===== src/rtl/aes_bus_arbiter.sv =====
// aes_bus_arbiter
// Two-master Wishbone arbiter in front of the single AES accelerator slave.
// M0 is the Caravel management bus, M1 a debug master driven from LA bits.
// Round-robin on ties, grant held for a whole transaction, slave timeout
// recovery with a sticky flag, and a one-cycle DONE gap between transactions.
//
// Ports:
//   wb_clk_i, wb_rst_i       clock, synchronous active-high reset
//   m0_* / m1_*              master Wishbone interfaces (cyc/stb/we/sel/adr/dat in, ack/dat out)
//   s_*                      slave side towards the AES io_bus_* interface
//   timeout_flag_o           sticky timeout indication, cleared by timeout_clr_i
//   grant_o                  one-hot current grant {m1,m0}
//   stat_m0_o, stat_m1_o     saturating grant counters
//
// Optional feature: define ARB_STATS_EN to build the grant counters;
// without it both stat ports are tied to zero.
module aes_bus_arbiter #(
    parameter int ADDR_W         = 28,
    parameter int TIMEOUT_CYCLES = 255
) (
    input  logic              wb_clk_i,
    input  logic              wb_rst_i,
    input  logic              m0_cyc_i,
    input  logic              m0_stb_i,
    input  logic              m0_we_i,
    input  logic [3:0]        m0_sel_i,
    input  logic [ADDR_W-1:0] m0_adr_i,
    input  logic [31:0]       m0_dat_i,
    output logic              m0_ack_o,
    output logic [31:0]       m0_dat_o,
    input  logic              m1_cyc_i,
    input  logic              m1_stb_i,
    input  logic              m1_we_i,
    input  logic [3:0]        m1_sel_i,
    input  logic [ADDR_W-1:0] m1_adr_i,
    input  logic [31:0]       m1_dat_i,
    output logic              m1_ack_o,
    output logic [31:0]       m1_dat_o,
    output logic              s_cyc_o,
    output logic              s_stb_o,
    output logic              s_we_o,
    output logic [3:0]        s_sel_o,
    output logic [ADDR_W-1:0] s_adr_o,
    output logic [31:0]       s_dat_o,
    input  logic              s_ack_i,
    input  logic [31:0]       s_dat_i,
    output logic              timeout_flag_o,
    input  logic              timeout_clr_i,
    output logic [1:0]        grant_o,
    output logic [15:0]       stat_m0_o,
    output logic [15:0]       stat_m1_o
);

    localparam logic [15:0] TMO_LIMIT = 16'(TIMEOUT_CYCLES);
    localparam logic [31:0] TMO_DATA  = 32'hBAD0_BAD0;

    typedef enum logic [1:0] {IDLE = 2'd0, GNT0 = 2'd1, GNT1 = 2'd2, DONE = 2'd3} state_t;

    state_t      state;
    logic        last_grant;   // 0: M0 won last arbitration, 1: M1
    logic [15:0] wait_cnt;
    logic        flag;

    logic req0, req1, start0, start1, gnt0, gnt1, cur_cyc, tmo;

    assign req0 = m0_cyc_i & m0_stb_i;
    assign req1 = m1_cyc_i & m1_stb_i;

    // On a tie the master that did not win last time takes the grant.
    assign start0 = (state == IDLE) & req0 & (~req1 | last_grant);
    assign start1 = (state == IDLE) & req1 & ~start0;

    // Reset masks the granted path in the same cycle so an in-flight
    // transaction is dropped without an ack even if the slave answers.
    assign gnt0 = (state == GNT0) & ~wb_rst_i;
    assign gnt1 = (state == GNT1) & ~wb_rst_i;

    assign cur_cyc = gnt0 ? m0_cyc_i : m1_cyc_i;
    assign tmo     = (gnt0 | gnt1) & cur_cyc & (wait_cnt == TMO_LIMIT);

    always_comb begin
        s_cyc_o = 1'b0;
        s_stb_o = 1'b0;
        s_we_o  = 1'b0;
        s_sel_o = '0;
        s_adr_o = '0;
        s_dat_o = '0;
        if (gnt0) begin
            s_cyc_o = m0_cyc_i;
            s_stb_o = m0_stb_i;
            s_we_o  = m0_we_i;
            s_sel_o = m0_sel_i;
            s_adr_o = m0_adr_i;
            s_dat_o = m0_dat_i;
        end else if (gnt1) begin
            s_cyc_o = m1_cyc_i;
            s_stb_o = m1_stb_i;
            s_we_o  = m1_we_i;
            s_sel_o = m1_sel_i;
            s_adr_o = m1_adr_i;
            s_dat_o = m1_dat_i;
        end
        // The timed-out cycle withdraws the request from the slave.
        if (tmo) begin
            s_cyc_o = 1'b0;
            s_stb_o = 1'b0;
        end
    end

    // A slave ack in the timeout cycle is ignored; the error word wins.
    assign m0_ack_o = gnt0 & m0_cyc_i & (tmo | s_ack_i);
    assign m1_ack_o = gnt1 & m1_cyc_i & (tmo | s_ack_i);
    assign m0_dat_o = ~m0_ack_o ? 32'h0 : (tmo ? TMO_DATA : s_dat_i);
    assign m1_dat_o = ~m1_ack_o ? 32'h0 : (tmo ? TMO_DATA : s_dat_i);

    assign grant_o        = {gnt1, gnt0};
    assign timeout_flag_o = flag;

    always_ff @(posedge wb_clk_i) begin
        if (wb_rst_i) begin
            state      <= IDLE;
            last_grant <= 1'b1;
            wait_cnt   <= '0;
        end else begin
            case (state)
                IDLE: begin
                    if (start0) begin
                        state      <= GNT0;
                        last_grant <= 1'b0;
                        wait_cnt   <= '0;
                    end else if (start1) begin
                        state      <= GNT1;
                        last_grant <= 1'b1;
                        wait_cnt   <= '0;
                    end
                end
                GNT0, GNT1: begin
                    // Ack, abort (cyc dropped) or timeout all end the grant.
                    if (!cur_cyc || s_ack_i || tmo) begin
                        state <= DONE;
                    end else begin
                        wait_cnt <= wait_cnt + 16'd1;
                    end
                end
                DONE:    state <= IDLE;
                default: state <= IDLE;
            endcase
        end
    end

    // Set has priority over clear.
    always_ff @(posedge wb_clk_i) begin
        if (wb_rst_i) begin
            flag <= 1'b0;
        end else if (tmo) begin
            flag <= 1'b1;
        end else if (timeout_clr_i) begin
            flag <= 1'b0;
        end
    end

`ifdef ARB_STATS_EN
    logic [15:0] stat0, stat1;

    always_ff @(posedge wb_clk_i) begin
        if (wb_rst_i) begin
            stat0 <= '0;
            stat1 <= '0;
        end else begin
            if (start0 && stat0 != 16'hFFFF) begin
                stat0 <= stat0 + 16'd1;
            end
            if (start1 && stat1 != 16'hFFFF) begin
                stat1 <= stat1 + 16'd1;
            end
        end
    end

    assign stat_m0_o = stat0;
    assign stat_m1_o = stat1;
`else
    assign stat_m0_o = 16'h0000;
    assign stat_m1_o = 16'h0000;
`endif

endmodule


===== config.mk =====
export PLATFORM = ihp-sg13g2
export DESIGN_NAME = aes_bus_arbiter
export DESIGN_NICKNAME = d
export VERILOG_FILES = /design/src/rtl/aes_bus_arbiter.sv
export SDC_FILE = /design/constraint.sdc
export NUM_CORES = 1
export LEC_CHECK = 0
export ABC_AREA = 1
export BUFFER_PORTS_ARGS = -buffer_cell sg13g2_buf_2
export CORE_MARGIN = 24
export CORE_UTILIZATION = 24
export CTS_CLUSTER_SIZE = 6
export DETAILED_ROUTE_END_ITERATION = 10
export PLACE_DENSITY_LB_ADDON = 0.3
export SYNTH_ARGS = -nofsm -noshare
export SYNTH_HDL_FRONTEND = slang
export SYNTH_SLANG_ARGS = --single-unit

===== constraint.sdc =====
create_clock -name wb_clk_i -period 2.2 [get_ports wb_clk_i]
set_input_delay 0.11 -clock wb_clk_i [delete_from_list [all_inputs] [get_ports wb_clk_i]]
set_output_delay 0.11 -clock wb_clk_i [all_outputs]
set_load 0.01 [all_outputs]

# --- Yosys cells after proc, flatten, opt, wreduce, memory -nomap -nowiden ---
# Index checks and enable logic that the tools add are counted.
totals:
  register_bits: 20
  input_bits: 170
  wordCells: 73
  out_inout_bits: 168
op_classes:
  n_mux: 30
  eq_ne: 7
  addsub: 1
  bitwise: 20
  reduce_logical: 11
op_table:
  columns: ["cell", "count"]
  rows:
  - ["$mux W32", 5]
  - ["$mux W28", 2]
  - ["$mux W16", 3]
  - ["$pmux W16 S2", 1]
  - ["$add A16 B1 Y16 const B", 1]
  - ["$eq A16 B8 Y1 const B", 1]
  - ["$and A1 B1 Y1", 14]
  - ["$mux W1", 13]
  - ["$mux W4", 2]
  - ["$mux W2", 3]
  - ["$pmux W2 S3", 1]
  - ["$reduce_bool A2 Y1", 3]
  - ["$eq A2 B2 Y1 const B", 2]
  - ["$ne A2 B2 Y1 const B", 2]
  - ["$reduce_and A2 Y1", 2]
  - ["$ne A3 B3 Y1 const B", 1]
  - ["$not A1 Y1", 3]
  - ["$or A1 B1 Y1", 3]
  - ["$reduce_and A3 Y1", 1]
  - ["$eq A2 B1 Y1 const B", 1]
  - ["$logic_not A2 Y1", 1]
  - ["$logic_or A1 B1 Y1", 2]
  - ["$reduce_or A2 Y1", 1]
  - ["$logic_not A1 Y1", 1]

# --- Longest topological paths before layout ---
# Gate-level depths: netlist of the first run.
logic_depth:
  word_depth: 9
  ltp_mapped: 14
  depth_no_buf: 12

# --- Worst setup path before layout of the first run ---
# No wires, ideal clock.
synth_path:
  kind: "flip-flop to output port"
  startpoint: "register wait_cnt[0]"
  endpoint: "output port m1_dat_o[10]"
  n_path_buf: 2
  t_arrival_ps: 1404
  stages_incl_launch_ff: 15
  path_slack_ps: 686
  required_ps: 2090
  path_cell_list: "dfrbpq_1 -> nand2_2 -> nor3_2 -> nand4_1 -> inv_1 -> nand2_2 -> nor2_2 -> nand2_1 -> buf_4 -> inv_4 -> nor2_1 -> nor3_2 -> inv_2 -> buf_4 -> nor3_1"
synth_between:
  elab_chain_cells: 5
  word_cells_on_any_way: 6
  cone_classes: "eq/ne: 1; mux: 2; bitwise: 3"
synth_lines:
  columns: ["element", "line_no", "source"]
  rows:
  - ["start: declaration", "61", "logic [15:0] wait_cnt;"]
  - ["start signal: assignment", "142", "wait_cnt <= wait_cnt + 16'd1;"]
  - ["$eq A16 B8 Y1", "79", "assign tmo = (gnt0 | gnt1) & cur_cyc & (wait_cnt == TMO_LIMIT);"]
  - ["$and A1 B1 Y1", "79", null]
  - ["$or A1 B1 Y1", "112", "assign m1_ack_o = gnt1 & m1_cyc_i & (tmo | s_ack_i);"]
  - ["$and A1 B1 Y1", "112", null]
  - ["via m1_ack_o", "37", "output logic m1_ack_o,"]
  - ["$mux W32", "114", "assign m1_dat_o = ~m1_ack_o ? 32'h0 : (tmo ? TMO_DATA : s_dat_i);"]
  - ["end: declaration", "38", "output logic [31:0] m1_dat_o,"]
# The timed path passes the listed nets, and every way through them passes these cells.

# --- Worst setup path in the final report of the first run ---
layout_path:
  startpoint: "register wait_cnt[0]"
  endpoint: "register wait_cnt[15]"
layout_between:
  elab_chain_cells: 5
  word_cells_on_any_way: 8
  cone_classes: "add/sub: 1; eq/ne: 2; mux: 2; bitwise: 1; reduce/logical: 2"
layout_lines:
  columns: ["element"]
  rows:
  - ["parallel branches: the longest is 5 deep, another holds $add A16 B1 Y16"]
# Parallel ways; which one is timed is not known. The select of a mux whose other input is x is not followed.
# A chain may end at the register's enable or synchronous reset.

==> flow_metrics.py, run 1 <==
metrics = {
    "critical_path": {
        "r2r-end": "wait_cnt[15]$_SDFFE_PP0P_",
        "r2r_slack_ns": 0.16,
        "crit_path_frequent_cell": "buf_1",
        "endpoint_kind": "register",
        "path_class": "register to register",
        "crit_arrival_ns": 2.06,
        "cp-start-kind": "register",
        "cpPeakStageDelay_ns": 0.22,
        "cp.required_ns": 2.22,
        "reg2regPathDepth": 17,
        "crit_chain": "nand2_2 > nor3_2 > nand4_1 > buf_1 > buf_1 > buf_1 > buf_1 > buf_1 > buf_1 > nor3_2 > nand3_1 > nor3_2 > nand3_1 > nand2_1 > nand2_2 > nand3_1 > nand2_1",
        "cp_max_fo": 5,
        "r2r_start": "wait_cnt[0]$_SDFFE_PP0P_",
        "cp_slowest_cell": "nand3_1",
    },
    "pwr": {
        "p_int_mw": 1.10,
        "p_sw_share_pct": 40.1,
        "p_switching_uw": 741,
        "p_seq_share_pct": 29.9,
        "comb_power_share_pct": 56.2,
        "ir_drop_uv": 2770,
        "clkPwrFrac_pct": 13.9,
        "power_leakage_nw": 774,
        "power_per_cell_area_mw_per_mm2": 232,
    },
    "final_layout": {
        "utilization_pct": 40.0,
        "postLayoutCellArea_sq_mm": 0.00794,
        "diodes": 0,
        "layout.cells.non_filler": 858,
        "fillers": 1386,
        "syn_to_final_growth_pct": 63.3,
        "nets": 1030,
        "post_route_cells_drive_above_1_share_pct": 38.1,
    },
    "clock_network": {
        "clk_pin_slew_ns": 0.03,
        "clockBufferDepth": 2,
        "clock_latency_ns": 0.14,
        "cts_root_buf": "buf_8",
        "cts_tree": "done",
        "htree_levels": 2,
        "cts_buffers": 5,
        "clock-sinks": 20,
    },
    "floorplanning": {
        "start_util_pct": 24.5,
        "rows": 37,
        "coreArea_sq_mm": 0.0199,
        "ios": 338,
        "die_y_um": 190,
        "dieArea_sq_mm": 0.0362,
        "die_x_um": 190,
        "tap_cells": 0,
    },
    "grt": {
        "first_global_vias": 4086,
        "antenna_found_initial": 0,
        "grt_first_pass_wirelength_um": 32000,
        "grtUsageTotal_pct": 8.20,
        "overflow": 0,
        "grt_max_degree": 9,
    },
    "timing": {
        "worst_pin_slew_ns": 0.196,
        "rsz0062_at_grt": "yes",
        "drv_fanout": 0,
        "maxSlewViolCount": 0,
        "final.setup_skew_ns": 0.00244,
        "fmax_mhz": 489,
        "finalHoldViolations": 0,
        "final-setup-viol-count": 0,
        "fin_crit_sh_pct": 92.9,
        "slew_headroom_pct": 92.2,
        "holdWs_ns": 0.110,
        "fin_crit_ns": 2.04,
    },
    "logic_synthesis": {
        "netlist_top_cells_count": "119 x inv_1, 80 x nand2_1, 76 x o21ai_1",
        "syn_inst": 510,
        "ys_types": 28,
        "synth.most_common_cell": "inv_1",
        "synthTopCellsByArea": "dfrbpq_1 20%, o21ai_1 14%, inv_1 13%",
        "yosysWarnings": 1,
        "ys.flop_type": "dfrbpq_1",
        "yosys.area.top_type_share_pct": 20.1,
        "ys_ff_latch": 20,
        "yosys.area.top_type": "dfrbpq_1",
        "syn_area_sq_mm": 0.00486,
        "avgSynthCellArea_sq_um": 9.54,
        "yosysSeqAreaShare_pct": 20.1,
    },
    "job": {
        "drv_cap": 0,
    },
    "detailed_routing": {
        "avgRoutedWirePerCell_um": 26.9,
        "routed_via_density": 4.82,
        "dr_total_vias": 4133,
        "drt-total-wl_um": 23100,
        "drc": 0,
        "firstDrtPassIters": 4,
        "first_iter_violations": 259,
        "drtAntennaViolNets": 0,
    },
    "hold_path": {
        "worstHoldEndpoint": "timeout_flag_o$_SDFFE_PP0P_",
        "worstHoldPathCells": 2,
        "hp-start": "timeout_clr_i",
        "hold_path.class": "primary input to register",
    },
    "place": {
        "dpl_cell_area_sq_mm": 0.00775,
        "gp_congestion": 0.617,
        "placed_cells": 844,
        "hpwlAfterDp_um": 20800,
        "io_buffers": 305,
    },
    "outcome": {
        "outcome": "finished clean",
    },
}
## repair_timing
item                       CTS  global route
resized for setup            0             1
setup endpoints to repair    0            56
hold buffers                 0             0
hold endpoints to repair     0             0
setup buffers                0             9
## cell families after synthesis
| kind of cell | Yosys count | share of synthesized area (%) |
|---|---|---|
| other cells | 2 | 0.298 |
| flops | 20 | 20.1 |
| compound gates | 133 | 25.1 |
| buf+inv | 190 | 25.9 |
| simple gates | 165 | 28.6 |
## state kept, by name, summed over array words and instances, names as in the netlist
name	flops
last_grant	1
state	2
timeout_flag_o	1
wait_cnt	16
## cell type report
class                      instances  area, sq um  share of cell area (%)
multi-input combinational        298         2610                    32.9
sequential                        20          980                    12.3
clock buffer                       5          118                    1.49
inverter                         124          695                    8.75
timing repair buffer             359         3160                    39.8
tie                               52          377                    4.75
## layer usage
layer | vias up | routed length (um) | global-route usage [%]
Metal1 | 2215 | - | -
Metal2 | 1848 | 13000 | 21.6
Metal3 | 70 | 9430 | 12.3
Metal4 | 0 | 667 | 0
Metal5 | - | 0 | 0
## power groups by stage
stage	clock (mW)	sequential, mW	combinational, mW
2_1_floorplan	0	0.551	0.561
3_3_place_gp	0	0.555	1.04
3_5_place_dp	0	0.555	1.03
4_1_cts	0.265	0.551	1.04
5_1_grt	0.282	0.554	1.15
6_report	0.257	0.552	1.04
## placed cells by master, fill, tap and decap left out, drive strengths merged
cell type  synthesis  layout
a21oi             54      54
a221oi             2       2
a22oi              1       1
and2               1       1
and3               2       2
buf               66     364
dfrbpq            20      20
inv              124     124
nand2             84      84
nand2b             2       2
nand3              6       6
nand3b             1       1
nand4              2       2
nor2              15      15
nor2b              2       2
nor3              48      48
nor4               2       2
o21ai             76      76
tiehi              1      20
tielo              1      32
## worst max-delay path by stage
stage                                   from  depth (start not counted)                   endpoint
floorplan           wait_cnt[0]$_SDFFE_PP0P_                         14               m1_dat_o[10]
global placement    wait_cnt[0]$_SDFFE_PP0P_                         13   wait_cnt[4]$_SDFFE_PP0P_
detailed placement  wait_cnt[0]$_SDFFE_PP0P_                         13   wait_cnt[4]$_SDFFE_PP0P_
CTS                 wait_cnt[0]$_SDFFE_PP0P_                         15               m0_dat_o[26]
global route        wait_cnt[0]$_SDFFE_PP0P_                         17  wait_cnt[15]$_SDFFE_PP0P_
finish              wait_cnt[0]$_SDFFE_PP0P_                         17  wait_cnt[15]$_SDFFE_PP0P_
## stage by stage
stage	setup TNS [ns]	setup WS [ns]	power (mW)
floorplan	0	0.686	1.11
detailed placement	0	0.215	1.59
finish	0	0.157	1.85
CTS	0	0.0820	1.85
global placement	0	0.302	1.59
global route	-0.0778	-0.0392	1.99
## critical path: cells and delay by family, from the launching register on
kind,cells,cell delay (ns)
buffers and inverters,6,0.42
flip-flops,1,0.21
AND/OR/NAND/NOR,11,1.29
No activity file was read; power rests on OpenSTA's default activity.
==> run 2, diff against run 1 <==
--- a/config.mk
+++ b/config.mk
@@ -8,7 +8,7 @@
 export ABC_AREA = 1
 export BUFFER_PORTS_ARGS = -buffer_cell sg13g2_buf_2
 export CORE_MARGIN = 24
-export CORE_UTILIZATION = 24
+export CORE_UTILIZATION = 35
 export CTS_CLUSTER_SIZE = 6
 export DETAILED_ROUTE_END_ITERATION = 10
 export PLACE_DENSITY_LB_ADDON = 0.3
==> run 2 against run 1 <==
Effect of this change: sequential power about the same; sequential cell count unchanged; total power decreased by 4.7%.
==> flow_metrics.py, run 2 (synthesis gave the netlist of run 1 again) <==
metrics = {
    "critical_path": {
        "path_class": "register to primary output",
        "crit_chain": "nand2_2 > nor3_2 > nand4_1 > inv_1 > nand2_2 > nor2_2 > nand2_2 > inv_4 > nor2_1 > nor3_2 > inv_2 > buf_1 > buf_1 > a21oi_1 > buf_2",
        "crit_arrival_ns": 1.88,
        "r2r_slack_ns": 0.43,
        "reg2regPathDepth": 13,
        "cpPeakStageDelay_ns": 0.22,
        "endpoint_kind": "primary output",
        "cp_slowest_cell": "dfrbpq_1",
        "cp.required_ns": 2.09,
        "r2r-end": "wait_cnt[4]$_SDFFE_PP0P_",
        "cp-start-kind": "register",
        "crit_path_frequent_cell": "nand2_2",
        "cp_max_fo": 8,
        "r2r_start": "wait_cnt[0]$_SDFFE_PP0P_",
    },
    "hold_path": {
        "worstHoldEndpoint": "timeout_flag_o$_SDFFE_PP0P_",
        "worstHoldPathCells": 2,
        "hp-start": "timeout_clr_i",
        "hold_path.class": "primary input to register",
    },
    "detailed_routing": {
        "drt-total-wl_um": 23500,
        "wl_metal2_um": 12600,
        "routed_via_density": 5.11,
        "wl_metal3_um": 9840,
        "drc": 0,
        "drtAntennaViolNets": 0,
        "first_iter_violations": 281,
        "firstDrtPassIters": 5,
        "avgRoutedWirePerCell_um": 27.7,
        "dr_total_vias": 4350,
        "metal4_length_um": 1140,
    },
    "grt": {
        "grtUsagemetal3_pct": 16.3,
        "antenna_found_initial": 0,
        "grtUsageTotal_pct": 10.7,
        "top_usage_layer": "Metal2",
        "grt_first_pass_wirelength_um": 32400,
        "grt_max_degree": 9,
        "overflow": 0,
        "first_global_vias": 4110,
        "metal4_usage_pct": 0,
        "grt_use_metal2_pct": 27.6,
    },
    "final_layout": {
        "final_common_cell": "buf_2",
        "largest_reg_flops": 16,
        "syn_to_final_growth_pct": 61.6,
        "layout.cells.non_filler": 851,
        "final_cell_mix": "308 x buf_2, 119 x inv_1, 78 x nand2_1",
        "top_regs": "wait_cnt: 16 flops, state: 2 flops",
        "top_register": "wait_cnt",
        "nets": 1023,
        "diodes": 0,
        "post_route_cells_drive_above_1_share_pct": 39.0,
    },
    "timing": {
        "finalHoldViolations": 0,
        "final-setup-viol-count": 0,
        "fin_crit_ns": 1.99,
        "fin_ws_ns": 0.208,
        "fmax_mhz": 502,
        "tns_ns": 0,
        "worst_pin_slew_ns": 0.205,
        "drv_fanout": 0,
        "maxSlewViolCount": 0,
        "rsz0062_at_grt": "no",
        "fin_crit_sh_pct": 90.5,
        "final.setup_skew_ns": 0.00527,
        "slew_headroom_pct": 91.8,
    },
    "clock_network": {
        "cts_tree": "done",
        "clock_latency_ns": 0.19,
        "clock-sinks": 20,
        "clockBufferDepth": 2,
        "clk_pin_slew_ns": 0.04,
        "cts_root_buf": "buf_4",
        "holdBufCountCts": 0,
        "cts_buffers": 5,
        "htree_levels": 2,
    },
    "floorplanning": {
        "tap_cells": 0,
        "coreArea_sq_mm": 0.0133,
        "die_x_um": 166,
        "die_y_um": 166,
        "ios": 338,
        "rows": 30,
        "dieArea_sq_mm": 0.0275,
        "start_util_pct": 36.5,
    },
    "place": {
        "place_ws_ns": 0.330,
        "io_buffers": 305,
        "gp_congestion": 0.662,
        "hpwlAfterDp_um": 21600,
        "placed_cells": 844,
    },
    "pwr": {
        "power_leakage_nw": 381,
        "power_per_cell_area_mw_per_mm2": 224,
        "ir_drop_uv": 3040,
    },
    "outcome": {
        "outcome": "finished clean",
    },
    "job": {
        "drv_cap": 0,
    },
}
-- run 2: through the flow --
stage / power, mW / cell area, sq um / utilization, % / hold slack (ns)
after floorplan: 1.11 / 5230 / - / 0.191
after global placement: 1.57 / 7760 / 58.2 / 0.256
after detailed placement: 1.59 / 7760 / 58.2 / 0.259
after CTS: 1.75 / 7830 / 58.7 / 0.0625
after global routing: 1.88 / 7860 / 59.0 / 0.0526
final: 1.76 / 7860 / 59.0 / 0.0670
-- run 2: how the worst max path moves through the flow --
stage,cells after the start,from,slack (ns),endpoint
floorplan,14,wait_cnt[0]$_SDFFE_PP0P_,0.69,m1_dat_o[10]
global placement,15,wait_cnt[0]$_SDFFE_PP0P_,0.42,m1_dat_o[29]
detailed placement,12,state[0]$_SDFFE_PP0P_,0.33,s_sel_o[1]
CTS,12,state[0]$_SDFFE_PP0P_,0.11,s_sel_o[1]
global route,15,wait_cnt[0]$_SDFFE_PP0P_,0.006,m1_dat_o[13]
finish,15,wait_cnt[0]$_SDFFE_PP0P_,0.21,m1_dat_o[25]
-- run 2: repair_timing --
action	4_1_cts	5_1_grt
setup buffers	0	2
gates resized for setup	0	5
setup endpoints to repair	0	30
-- run 2: per-layer routing --
| metal | vias to the layer above | share of wire, % |
|---|---|---|
| Metal1 | 2208 | - |
| Metal2 | 1960 | 53 |
| Metal3 | 179 | 42 |
| Metal4 | 3 | 4.8 |
| Metal5 | - | 0.013 |
-- run 2: worst max-delay path, delay by kind of cell (launching register included) --
family / cells / cell delay (ns)
and+or+nand+nor: 8 / 0.80
buffers and inverters: 6 / 0.60
DFF: 1 / 0.22
AOI/OAI and AO/OA: 1 / 0.10
-- run 2: area by class of cell --
class / instances / area (sq um)
clock buffer: 5 / 72.6
fill: 821 / 5470
inverter: 124 / 695
multi-input combinational: 298 / 2620
sequential: 20 / 980
tie: 52 / 377
timing repair buffer: 352 / 3110
-- run 2: power breakdown --
part | internal (mW) | total (mW) | switching (mW)
clock network | 0.0834 | 0.160 | 0.0765
logic | 0.407 | 1.05 | 0.644
registers | 0.532 | 0.549 | 0.0171
total | 1.02 | 1.76 | 0.737
==> run 3, diff against run 2 <==
--- a/config.mk
+++ b/config.mk
@@ -12,6 +12,7 @@
 export CTS_CLUSTER_SIZE = 6
 export DETAILED_ROUTE_END_ITERATION = 10
 export PLACE_DENSITY_LB_ADDON = 0.3
+export SETUP_SLACK_MARGIN = 0.3
 export SYNTH_ARGS = -nofsm -noshare
 export SYNTH_HDL_FRONTEND = slang
 export SYNTH_SLANG_ARGS = --single-unit
==> run 3 against run 2 <==
Effect of this change: clock-buffer cell count unchanged; sequential share of layout area fell by 0.18 points; non-clock buffer count is 8 higher; worst setup slack better by 0.23 ns; combinational power about the same; first-iteration DRC count is 16% higher; wire length increased by 1.4%; final cell count rose by 0.94%; maximum frequency up 13%; hold slack about the same; sequential power grew 0.9%; highest routed layer is now Metal4.
==> flow_metrics.py, run 3 (synthesis gave the netlist of run 1 again) <==
metrics = {
    "outcome": {
        "outcome": "finished clean",
    },
    "timing": {
        "final.setup_skew_ns": 0.00492,
        "fin_ws_ns": 0.436,
        "maxSlewViolCount": 0,
        "fin_crit_ns": 1.76,
        "fmax_mhz": 567,
        "slew_headroom_pct": 91.6,
        "worst_pin_slew_ns": 0.210,
        "final-setup-viol-count": 0,
        "tns_ns": 0,
        "fin_crit_sh_pct": 80.2,
        "drv_fanout": 0,
        "finalHoldViolations": 0,
        "rsz0062_at_grt": "yes",
    },
    "grt": {
        "grt_max_degree": 9,
        "overflow": 0,
        "grt_first_pass_wirelength_um": 32600,
        "antenna_found_initial": 0,
        "grtUsageTotal_pct": 10.8,
        "first_global_vias": 4134,
    },
    "final_layout": {
        "diodes": 0,
        "top_regs": "wait_cnt: 16 flops, state: 2 flops",
        "multiInputGateArea_sq_mm": 0.00265,
        "top_register": "wait_cnt",
        "final_common_cell": "buf_2",
        "fillers": 804,
        "syn_to_final_growth_pct": 64.9,
        "postLayoutCellArea_sq_mm": 0.00802,
        "layout.cells.non_filler": 859,
        "regArea_sq_um": 985,
        "post_route_cells_drive_above_1_share_pct": 41.1,
        "largest_reg_flops": 16,
        "final_cell_mix": "314 x buf_2, 117 x inv_1, 78 x nand2_1",
        "nets": 1031,
    },
    "detailed_routing": {
        "dr_total_vias": 4415,
        "first_iter_violations": 326,
        "routed_via_density": 5.14,
        "avgRoutedWirePerCell_um": 27.8,
        "drtAntennaViolNets": 0,
        "firstDrtPassIters": 4,
        "drc": 0,
        "drt-total-wl_um": 23900,
    },
    "critical_path": {
        "cp_top_family": "simple AND/OR/NAND/NOR gates",
        "cp.required_ns": 2.09,
        "r2r_slack_ns": 0.51,
        "cp_slowest_cell": "dfrbpq_2",
        "path_class": "register to primary output",
        "cp-start-kind": "register",
        "path_buf_inv": 5,
        "crit_path_frequent_cell": "nand2_2",
        "crit_chain": "nand2_2 > nor3_2 > nand4_1 > inv_1 > nand2_2 > nor2_2 > nand2_2 > inv_4 > nor2_1 > nor3_2 > inv_2 > buf_1 > nor3_1 > buf_2",
        "cpPeakStageDelay_ns": 0.21,
        "crit_arrival_ns": 1.65,
        "cp_max_fo": 8,
        "endpoint_kind": "primary output",
    },
    "place": {
        "dpl_cell_area_sq_mm": 0.00776,
        "placed_cells": 844,
        "place_ws_ns": 0.330,
        "gp_congestion": 0.662,
        "hpwlAfterDp_um": 21600,
        "io_buffers": 305,
    },
    "floorplanning": {
        "coreArea_sq_mm": 0.0133,
        "dieArea_sq_mm": 0.0275,
        "tap_cells": 0,
        "ios": 338,
        "die_y_um": 166,
        "die_x_um": 166,
        "start_util_pct": 36.5,
        "rows": 30,
    },
    "pwr": {
        "ir_drop_uv": 3550,
        "fin_total_pwr_mw": 1.80,
        "power_leakage_nw": 376,
        "power_per_cell_area_mw_per_mm2": 224,
    },
    "clock_network": {
        "cts_root_buf": "buf_4",
        "clockBufferDepth": 2,
        "htree_levels": 2,
        "clk_pin_slew_ns": 0.04,
        "cts_tree": "done",
        "clock-sinks": 20,
        "clock_latency_ns": 0.19,
        "cts_buffers": 5,
    },
    "job": {
        "drv_cap": 0,
    },
    "hold_path": {
        "hold_path.class": "primary input to register",
    },
}
## run 3: cell count changes in the layout (fill, tap and decap cells not counted), sizes merged
cell | previous run | this run
buf | 357 | 365
## run 3: report_power, final
part / internal, mW / switching [mW]
Sequential: 0.535 / 0.0190
Combinational: 0.430 / 0.654
Clock: 0.0834 / 0.0769
Total: 1.05 / 0.750
## run 3: routing by layer
layer   up-vias  wire (um)  track usage [%]
Metal3      187       9910             16.4
Metal5        -          0                0
Metal1     2221          -                -
Metal4        0       1290                0
Metal2     2007      12700             27.9
## run 3: final timing paths
kind	from	end	cells past startpoint
setup / recovery	wait_cnt[0]$_SDFFE_PP0P_	m1_dat_o[5]	14
hold / removal	timeout_clr_i	timeout_flag_o$_SDFFE_PP0P_	2
setup reg to reg	wait_cnt[0]$_SDFFE_PP0P_	wait_cnt[4]$_SDFFE_PP0P_	14
hold reg to reg	wait_cnt[6]$_SDFFE_PP0P_	wait_cnt[6]$_SDFFE_PP0P_	2
## run 3: worst register-to-register path, stage delays in order (launching register included)
cell and delay (ns):
dfrbpq_2 0.21, nand2_2 0.07, nor3_2 0.09, nand4_1 0.14
inv_1 0.08, nand2_2 0.07, nor2_2 0.07, nand2_2 0.08
buf_1 0.08, nand3b_1 0.08, nand2_2 0.16, inv_4 0.08
buf_1 0.16, o21ai_1 0.10, o21ai_1 0.09
## run 3: metrics by stage
step / util (%) / hold WS (ns)
floorplan: - / 0.191
global placement: 58.2 / 0.256
detailed placement: 58.2 / 0.259
CTS: 59.2 / 0.0625
global route: 60.2 / 0.0526
finish: 60.2 / 0.0667
## run 3: timing repair
item,4_1_cts,5_1_grt
hold buffers,0,0
setup endpoints to repair,63,71
resized for setup,8,23
cloned,0,0
pin swaps,3,4
setup buffers,6,4
## run 3: area by class of cell
cell class	count	area share (%)
clock buffer	5	0.905
timing repair buffer	360	40.3
tie	52	4.70
sequential	20	12.3
multi-input combinational	298	33.1
inverter	124	8.71
